[config.mk]
export PLATFORM = ihp-sg13g2
export DESIGN_NAME = mem_access_sequencer
export DESIGN_NICKNAME = d
export VERILOG_FILES = /design/src/rtl/mem_seq_pkg.sv /design/src/rtl/mem_access_sequencer_timeout.sv /design/src/rtl/mem_access_sequencer.sv
export SDC_FILE = /design/constraint.sdc
export NUM_CORES = 1
export LEC_CHECK = 0
export ABC_CLOCK_PERIOD_IN_PS = 1200
export BUFFER_PORTS_ARGS = -buffer_cell sg13g2_buf_2
export CELL_PAD_IN_SITES_DETAIL_PLACEMENT = 0
export CELL_PAD_IN_SITES_GLOBAL_PLACEMENT = 1
export CORE_UTILIZATION = 39
export CTS_CLUSTER_DIAMETER = 150
export DETAILED_ROUTE_END_ITERATION = 7
export PLACE_DENSITY = 0.89
export REMOVE_ABC_BUFFERS = 1
export SLEW_MARGIN = 20
export SYNTH_ARGS = -nofsm -noshare
export SYNTH_HDL_FRONTEND = slang
export SYNTH_SLANG_ARGS = --single-unit
[constraint.sdc]
create_clock -name clk -period 1.2 [get_ports clk]
set_input_delay 0.12 -clock clk [delete_from_list [all_inputs] [get_ports clk]]
set_output_delay 0.12 -clock clk [all_outputs]
set_load 0.01 [all_outputs]
[src/rtl/mem_seq_pkg.sv]
// Shared types and constants for the memory access sequencer.
package mem_seq_pkg;

    typedef enum logic [1:0] {
        IDLE = 2'd0,
        REQ  = 2'd1,
        DONE = 2'd2
    } mem_seq_state_t;

    localparam int TIMEOUT_CYCLES_DEF = 15;

    function automatic int cnt_width(input int n);
        return (n < 1) ? 1 : $clog2(n + 1);
    endfunction

    localparam int TIMEOUT_CNT_W = cnt_width(TIMEOUT_CYCLES_DEF);

endpackage

[src/rtl/mem_access_sequencer_timeout.sv]
// Watchdog for unacknowledged requests; built only with MEM_TIMEOUT_EN.
module mem_timeout_counter
    import mem_seq_pkg::*;
#(
    parameter int TIMEOUT_CYCLES = TIMEOUT_CYCLES_DEF
) (
    input  logic clk,
    input  logic rst,
    input  logic clear,
    input  logic enable,
    output logic expired
);

    localparam int              CNT_W = cnt_width(TIMEOUT_CYCLES);
    localparam logic [CNT_W-1:0] LAST = CNT_W'(TIMEOUT_CYCLES - 1);

    logic [CNT_W-1:0] count_q;
    logic [CNT_W-1:0] count_d;

    always_comb begin
        count_d = count_q;
        if (clear) begin
            count_d = '0;
        end else if (enable && (count_q != LAST)) begin
            count_d = count_q + 1'b1;
        end
    end

    always_ff @(posedge clk) begin
        if (rst) begin
            count_q <= '0;
        end else begin
            count_q <= count_d;
        end
    end

    // Fires during the REQ cycle whose increment would reach TIMEOUT_CYCLES.
    assign expired = enable && !clear && (count_q == LAST);

endmodule

[src/rtl/mem_access_sequencer.sv]
// Decoder-to-memory req/ack sequencer with core stall; watchdog abort under MEM_TIMEOUT_EN.
//
// state | meaning
// IDLE  | waiting for a load/store strobe; stall follows the strobe
// REQ   | mem_req held with stable address/data until ack (or timeout)
// DONE  | core released for one cycle so the instruction retires
module mem_access_sequencer
    import mem_seq_pkg::*;
#(
    parameter int ADDR_W         = 8,
    parameter int DATA_W         = 8,
    parameter int TIMEOUT_CYCLES = TIMEOUT_CYCLES_DEF
) (
    input  logic              clk,
    input  logic              rst,
    input  logic              MEM_read,
    input  logic              MEM_write,
    input  logic [ADDR_W-1:0] addr_in,
    input  logic [DATA_W-1:0] wdata_in,
    output logic              stall,
    output logic [DATA_W-1:0] rdata_out,
    output logic              rdata_valid,
    output logic              mem_req,
    output logic              mem_we,
    output logic [ADDR_W-1:0] mem_addr,
    output logic [DATA_W-1:0] mem_wdata,
    input  logic              mem_ack,
    input  logic [DATA_W-1:0] mem_rdata,
    output logic              mem_err
);

    mem_seq_state_t    state_q;
    logic              req_q;
    logic              we_q;
    logic [ADDR_W-1:0] addr_q;
    logic [DATA_W-1:0] wdata_q;
    logic [DATA_W-1:0] rdata_q;
    logic              rvalid_q;
    logic              err_q;

    logic              strobe;
    logic              timeout;

    assign strobe = MEM_read | MEM_write;

`ifdef MEM_TIMEOUT_EN
    mem_timeout_counter #(
        .TIMEOUT_CYCLES(TIMEOUT_CYCLES)
    ) u_timeout (
        .clk    (clk),
        .rst    (rst),
        .clear  ((state_q == IDLE) && strobe),
        .enable ((state_q == REQ) && !mem_ack),
        .expired(timeout)
    );
`else
    logic unused_timeout_cfg;
    assign unused_timeout_cfg = (TIMEOUT_CYCLES != 0);
    assign timeout            = 1'b0;
`endif

    always_ff @(posedge clk) begin
        if (rst) begin
            state_q  <= IDLE;
            req_q    <= 1'b0;
            we_q     <= 1'b0;
            addr_q   <= '0;
            wdata_q  <= '0;
            rdata_q  <= '0;
            rvalid_q <= 1'b0;
            err_q    <= 1'b0;
        end else begin
            rvalid_q <= 1'b0;
            err_q    <= 1'b0;
            case (state_q)
                IDLE: begin
                    if (strobe) begin
                        addr_q  <= addr_in;
                        wdata_q <= wdata_in;
                        we_q    <= MEM_write;
                        req_q   <= 1'b1;
                        state_q <= REQ;
                    end
                end
                REQ: begin
                    // A real ack takes precedence over a coincident timeout.
                    if (mem_ack) begin
                        if (!we_q) begin
                            rdata_q  <= mem_rdata;
                            rvalid_q <= 1'b1;
                        end
                        req_q   <= 1'b0;
                        state_q <= DONE;
                    end else if (timeout) begin
                        if (!we_q) begin
                            rdata_q  <= '0;
                            rvalid_q <= 1'b1;
                        end
                        err_q   <= 1'b1;
                        req_q   <= 1'b0;
                        state_q <= DONE;
                    end
                end
                DONE: begin
                    state_q <= IDLE;
                end
                default: begin
                    req_q   <= 1'b0;
                    state_q <= IDLE;
                end
            endcase
        end
    end

    assign stall       = !rst && (((state_q == IDLE) && strobe) || (state_q == REQ));
    assign mem_req     = req_q;
    assign mem_we      = we_q;
    assign mem_addr    = addr_q;
    assign mem_wdata   = wdata_q;
    assign rdata_out   = rdata_q;
    assign rdata_valid = rvalid_q;
    assign mem_err     = err_q;

endmodule
==> results_dict.tcl, run 1 <==
set metrics [dict create \
    status "finished clean" \
    layout.nets 261 \
    worst_pin_slew_ns 0.2425 \
    synth.avg_cell_area_um2 19.61 \
    fin_crit_ns 1.023 \
    setup_tns_ns 0 \
    ys_warn_count 1 \
    endpoint_kind "flip-flop" \
    overflow 0 \
    hold_slack_ns 0.09621 \
    p_comb_share_pct 12.8 \
    p_sw_uw 365.9 \
    num_vias 1039 \
    instances_no_fill 233 \
    cts_buffer_depth 2 \
    grt_pass1_wl_um 7329 \
    cts.repair.resized 0 \
    antenna_found_initial 0 \
    via_per_inst 4.459 \
    maxCapViolations 0 \
    cts.clk_slew.worst_paths_ns 0.04 \
    drive_gt1_share_pct 32.19 \
    ys_ff_latch 29 \
    num_rows 21 \
    drtIter0Drc 42 \
    cts.sinks 29 \
    routed_wl_um 4689 \
    finalCritPeriodShare_pct 85.25 \
    start_kind "flip-flop" \
    hold_viol 0 \
    core_area_um2 6401 \
    grt_setup_unrepaired "no" \
    nWellTaps 0 \
    netlist_area_um2 2569 \
    grt_pass1_vias 1168 \
    cp_max_fo 8 \
    arrival_ns 1.12 \
    drv_fanout 0 \
    clk_latency_ns 0.22 \
    avgRoutedWirePerCell_um 20.12 \
    irDropWorstVdd_uv 4878 \
    start_util_pct 40.14 \
    htree_levels 3 \
    switching_share_pct 16.57 \
    hold_class "in -> reg" \
    powerDensity_nw_per_um2 638.7 \
    root_buffer "buf_4" \
    place.gp.congestion 0.5429 \
    required_ns 1.30 \
    critical_path_class "reg -> reg" \
    diodes 0 \
    drv_slew 0 \
    dp_hpwl_um 3857 \
    max_freq_mhz 977.5 \
    p_leak_uw 0.1979 \
    die_area_um2 13490 \
    hold_buffers 0 \
    slew-limit-headroom_pct 90.33 \
    cts_tree "done" \
    ios 58 \
    postCtsSetupRepairBufs 0 \
    cts-buffers-inserted 9 \
    drc 0 \
    yosysSeqAreaShare_pct 55.30 \
    grt_max_degree 9 \
    ant_nets 0 \
    fin_worst_skew_ns 0.003078 \
    placed_cells 221 \
    pwr-share-seq_pct 64.2 \
    die_w_um 116.2 \
    track_usage_pct 5.065 \
    synthCells 131 \
    syn_to_final_growth_pct 34.60 \
    pwr-share-clk_pct 23.1 \
    setup_viol 0 \
    fp.dieH_um 116.2 \
    io_buffers 56 \
    drt_pass1_iterations 4 \
    synth.distinct_cells 19 \
    p_int_uw 1843 \
]
-- placed cells by master (no fill, tap or decap), types with 2 or more instances in the layout --
master	n
buf_2	58
nor2b_1	48
dfrbpq_1	29
tiehi	29
mux2_1	18
buf_1	12
buf_4	9
mux2_2	6
inv_1	5
a21oi_1	4
o21ai_1	3
nor2_1	2
or2_1	2
nand2_1	2
-- kinds of logic after synthesis --
kind of cell	count (synthesis)	synth area share (%)
mux	24	17.37
buf+inv	10	3.319
compound gates	8	3.037
other cells	2	0.5650
simple gates	58	20.41
flops	29	55.30
-- critical path, cell delays in order (launching register included) --
cell,delay (ns)
dfrbpq_1,0.21
or2_1,0.13
a21oi_2,0.10
buf_1,0.24
mux2_2,0.23
-- through the flow --
stage                     cell area (um2)  power [uW]  setup WS (ns)  util, %
after global placement               3311        1713         0.1940    51.73
after floorplan                      2698        1589         0.2307        -
after detailed placement             3311        1718         0.1688    51.73
final                                3458        2209         0.1770    54.02
after CTS                            3458        2236         0.1622    54.02
after global routing                 3458        2305        0.09613    54.02
-- synth_stat cells --
library cell / instances / area [um2]
a21oi_1: 4 / 36.29
a21oi_2: 1 / 14.52
buf_1: 7 / 50.80
buf_8: 1 / 23.59
dfrbpq_1: 29 / 1421
inv_1: 2 / 10.89
mux2_1: 18 / 326.6
mux2_2: 6 / 119.8
nand2_1: 2 / 14.52
nand2b_1: 1 / 9.072
nand3b_1: 1 / 12.70
nor2_1: 2 / 14.52
nor2_2: 1 / 10.89
nor2b_1: 48 / 435.5
nor3_1: 1 / 9.072
o21ai_1: 3 / 27.22
or2_1: 2 / 18.14
tiehi: 1 / 7.258
tielo: 1 / 7.258
-- worst paths after layout --
| path | startpoint | endpoint | slack [ns] | cells after the start |
|---|---|---|---|---|
| max reg2reg | state_q[1] | mem_wdata[5] | 0.18 | 4 |
| min | MEM_write | mem_we | 0.1 | 3 |
| min reg2reg | mem_req | mem_req | 0.31 | 2 |
| max | state_q[1] | mem_wdata[5] | 0.18 | 4 |
-- sequential cells by signal (all words and copies together) (netlist names) --
signal,count
mem_addr,8
mem_req,1
mem_wdata,8
mem_we,1
rdata_out,8
rdata_valid,1
state_q,2
-- area by class of cell --
cell class	instances	area (um2)
Clock buffer	9	130.6
Clock inverter	3	16.33
Fill cell	387	2943
Inverter	2	10.89
Multi-Input combinational cell	90	1049
Sequential cell	29	1421
Tie cell	30	217.7
Timing Repair Buffer	70	613.3
-- power by group through the flow --
stage / registers (uW) / logic (uW) / clock network, uW
global route: 1420 / 310 / 573
detailed placement: 1430 / 285 / 0
CTS: 1420 / 286 / 531
floorplan: 1440 / 149 / 0
finish: 1420 / 282 / 510
global placement: 1430 / 283 / 0
-- layer usage --
metal / track usage [%] / vias up / wire length, um
Metal2: 13.87 / 417 / 2756
Metal3: 7.282 / 2 / 1930
Metal1: - / 620 / -
Metal5: 0 / - / 0
Metal4: 0 / 0 / 2
Power figures use the tool's default switching activity.
==> run 2, diff against run 1 <==
CELL_PAD_IN_SITES_DETAIL_PLACEMENT = 1   (was 0)
MAX_ROUTING_LAYER = Metal4   (was unset)
==> results_dict.tcl, run 2 (synthesis results as in run 1) <==
set metrics [dict create \
    status "finished clean" \
    fp.dieH_um 116.2 \
    num_vias 1075 \
    cp_max_fo 8 \
    cts.repair.resized 0 \
    drive_gt1_share_pct 32.19 \
    critPathBufInv 1 \
    fin_crit_ns 1.029 \
    cts-buffers-inserted 9 \
    diodes 0 \
    routed_wl_um 5016 \
    path_depth 4 \
    drv_slew 0 \
    r2r_slack_ns 0.17 \
    die_w_um 116.2 \
    drv_fanout 0 \
    hold_viol 0 \
    layout.nets 261 \
    place.gp.congestion 0.6778 \
    finalCritPeriodShare_pct 85.75 \
    maxCapViolations 0 \
    syn_to_final_growth_pct 34.60 \
    overflow 0 \
    dp_hpwl_um 4162 \
    htree_levels 3 \
    crit_family "buffers and inverters" \
    antenna_found_initial 0 \
    setup_tns_ns 0 \
    hold_class "in -> reg" \
    core_area_um2 6401 \
    cts.sinks 29 \
    cp_cell_sequence "or2_1 -> a21oi_2 -> buf_1 -> mux2_2" \
    setup_viol 0 \
    max_stage_delay_ns 0.24 \
    reg2regPathDepth 4 \
    crit_slowest_cell "buf_1" \
    nWellTaps 0 \
    hold-path-cell-count 3 \
    drt_pass1_iterations 3 \
    required_ns 1.30 \
    start_kind "flip-flop" \
    endpoint_kind "flip-flop" \
    drc 0 \
    grt_pass1_vias 1243 \
    postCtsSetupRepairBufs 0 \
    max_freq_mhz 971.8 \
    cts_buffer_depth 2 \
    cts_tree "done" \
    slew-limit-headroom_pct 90.33 \
    critPathLaunch "state_q[0]" \
    arrival_ns 1.13 \
    track_usage_pct 7.506 \
    r2r-start "state_q[0]" \
    critical_path_class "reg -> reg" \
    ios 58 \
    post_dp_cell_area_um2 3311 \
    fin_worst_skew_ns 0.003837 \
    final_cell_mix "buf_2, nor2b_1, dfrbpq_1, tiehi, mux2_1" \
    grt_max_degree 9 \
    cts.clk_slew.worst_paths_ns 0.04 \
    grt_pass1_wl_um 7869 \
    irDropWorstVdd_uv 2274 \
    hold_buffers 0 \
    start_util_pct 40.14 \
    final_common_cell "buf_2" \
    ant_nets 0 \
    min_from "MEM_write" \
    fillers 443 \
    worst_pin_slew_ns 0.2424 \
    design_area_um2 3458 \
    clk_latency_ns 0.22 \
    root_buffer "buf_4" \
    via_per_inst 4.614 \
    num_rows 21 \
    die_area_um2 13490 \
    finalPower_uw 2208 \
    p_leak_uw 0.1809 \
    drtIter0Drc 29 \
    powerDensity_nw_per_um2 638.6 \
    avgRoutedWirePerCell_um 21.53 \
    grt_setup_unrepaired "no" \
    io_buffers 56 \
]
run 2: power by group:
group	switching, uW	internal (uW)
combinational	117	168
sequential	24.1	1390
clock	224	281
total	365	1840
run 2: cell type report:
class                   instances  area [um2]  area share [%]
inverters                       2       10.89          0.3148
tie cells                      30       217.7           6.296
flip-flops and latches         29        1421           41.08
multi-input cells              90        1049           30.33
clock inverters                 3       16.33          0.4722
repair buffers                 70       613.3           17.73
clock buffers                   9       130.6           3.778
run 2: path summary, 6_finish.rpt:
path                       end
setup / recovery  mem_wdata[5]
hold / removal          mem_we
setup reg to reg  mem_wdata[5]
hold reg to reg        mem_req
run 2: metrics by stage:
| step | worst slack, ns | util [%] | cells | hold WS [ns] |
|---|---|---|---|---|
| after detailed placement | 0.1654 | 51.73 | 221 | 0.2950 |
| after floorplan | 0.2307 | - | 151 | 0.1727 |
| after CTS | 0.1585 | 54.02 | 233 | 0.08967 |
| final | 0.1710 | 54.02 | 233 | 0.09701 |
| after global placement | 0.1940 | 51.73 | 221 | 0.2929 |
| after global routing | 0.1076 | 54.02 | 233 | 0.09299 |
run 2: worst register-to-register path: stages, from the launching register on:
cell	delay, ns
dfrbpq_1	0.20
or2_1	0.14
a21oi_2	0.10
buf_1	0.24
mux2_2	0.23
run 2: routing by layer:
metal / GRT usage (%) / up-vias / wire length, um
Metal1: - / 619 / -
Metal3: 7.282 / 2 / 1969
Metal2: 15.31 / 454 / 3030
Metal4: 0 / 0 / 15
Metal5: - / - / 0
==> run 3, diff against run 2 <==
CORE_UTILIZATION = 35   (was 39)
PLACE_DENSITY = 0.82   (was 0.89)
==> results_dict.tcl, run 3 (synthesis results as in run 1) <==
set metrics [dict create \
    setup_tns_ns 0 \
    grt_setup_unrepaired "no" \
    crit_slowest_cell "dfrbpq_1" \
    cts.repair.resized 0 \
    fp.dieH_um 120.7 \
    cts_tree "done" \
    core_area_um2 7065 \
    via_per_inst 4.587 \
    syn_to_final_growth_pct 34.32 \
    root_buffer "buf_4" \
    fin_crit_ns 1.027 \
    cp_max_fo 8 \
    worst_pin_slew_ns 0.2497 \
    drc 0 \
    ios 58 \
    drtIter0Drc 20 \
    pwr-share-clk_pct 23.4 \
    fin_worst_skew_ns 0.003145 \
    hold_buffers 0 \
    start_util_pct 36.36 \
    htree_levels 3 \
    slew-limit-headroom_pct 90.04 \
    cp_cell_sequence "or2_1 -> a21oi_2 -> buf_2 -> mux2_2" \
    avgRoutedWirePerCell_um 22.53 \
    switching_share_pct 17.10 \
    critical_path_class "reg -> reg" \
    hold-path-cell-count 3 \
    num_vias 1055 \
    num_rows 22 \
    cts_buffer_depth 2 \
    diodes 0 \
    hold_class "in -> reg" \
    max_freq_mhz 973.9 \
    path_depth 4 \
    postCtsSetupRepairBufs 0 \
    cts-buffers-inserted 9 \
    drt_pass1_iterations 3 \
    status "finished clean" \
    grt_pass1_vias 1231 \
    clk_latency_ns 0.22 \
    ant_nets 0 \
    nWellTaps 0 \
    die_area_um2 14560 \
    cts.sinks 29 \
    die_w_um 120.7 \
    p_int_uw 1844 \
    setup_viol 0 \
    drv_slew 0 \
    track_usage_pct 7.299 \
    overflow 0 \
    powerDensity_nw_per_um2 644.6 \
    hold_slack_ns 0.09206 \
    grt_pass1_wl_um 7999 \
    io_buffers 56 \
    required_ns 1.30 \
    start_kind "flip-flop" \
    routed_wl_um 5182 \
    place.gp.congestion 0.6585 \
    grt_max_degree 9 \
    pwr-share-seq_pct 63.8 \
    dp_hpwl_um 4297 \
    antenna_found_initial 0 \
    p_leak_uw 0.2226 \
    final_cell_mix "buf_2, nor2b_1, dfrbpq_1, tiehi, mux2_1" \
    finalCritPeriodShare_pct 85.57 \
    maxCapViolations 0 \
    endpoint_kind "flip-flop" \
    arrival_ns 1.13 \
    hold_viol 0 \
    cts.clk_slew.worst_paths_ns 0.04 \
    irDropWorstVdd_uv 3667 \
    drv_fanout 0 \
    p_comb_share_pct 12.9 \
    reg2regPathDepth 4 \
    final_common_cell "buf_2" \
    layout.nets 258 \
    crit_family "flip-flops" \
    p_sw_uw 380.5 \
    critPathBufInv 1 \
    drive_gt1_share_pct 32.61 \
    max_stage_delay_ns 0.20 \
]
run 3: cell type report:
class	count	area [um2]
multi-input combinational	90	1049
timing repair buffer	67	606.0
inverter	2	10.89
sequential	29	1421
tie	30	217.7
clock inverter	3	16.33
fill	504	3614
clock buffer	9	130.6
run 3: worst paths after layout:
check | startpoint | end | slack [ns]
max | state_q[0] | mem_wdata[3] | 0.17
min | MEM_write | mem_we | 0.09
max reg2reg | state_q[0] | mem_wdata[3] | 0.17
min reg2reg | mem_req | mem_req | 0.31
run 3: metal layers:
layer	routed length [um]	global-route usage, %	up-vias
Metal5	0	-	-
Metal2	2590	12.54	443
Metal1	-	-	612
Metal4	0	0	0
Metal3	2592	8.868	0
run 3: power groups by stage:
stage	Sequential, uW	Clock, uW	Combinational (uW)
floorplan	1440	0	149
global placement	1430	0	285
detailed placement	1430	0	289
CTS	1420	543	290
global route	1420	587	314
finish	1420	520	286
run 3: per-stage QoR:
stage / util [%] / cells / setup WS [ns] / total power [uW] / cell area (um2)
floorplan: - / 151 / 0.2307 / 1589 / 2698
global placement: 46.76 / 218 / 0.2074 / 1716 / 3304
finish: 48.84 / 230 / 0.1732 / 2225 / 3451
global route: 48.84 / 230 / 0.1005 / 2324 / 3451
detailed placement: 46.76 / 218 / 0.1682 / 1722 / 3304
CTS: 48.84 / 230 / 0.1590 / 2252 / 3451
run 3: worst register-to-register path, stage by stage, from the launching register on:
cell and delay [ns]:
dfrbpq_1 0.20, or2_1 0.14, a21oi_2 0.17, buf_2 0.20, mux2_2 0.20
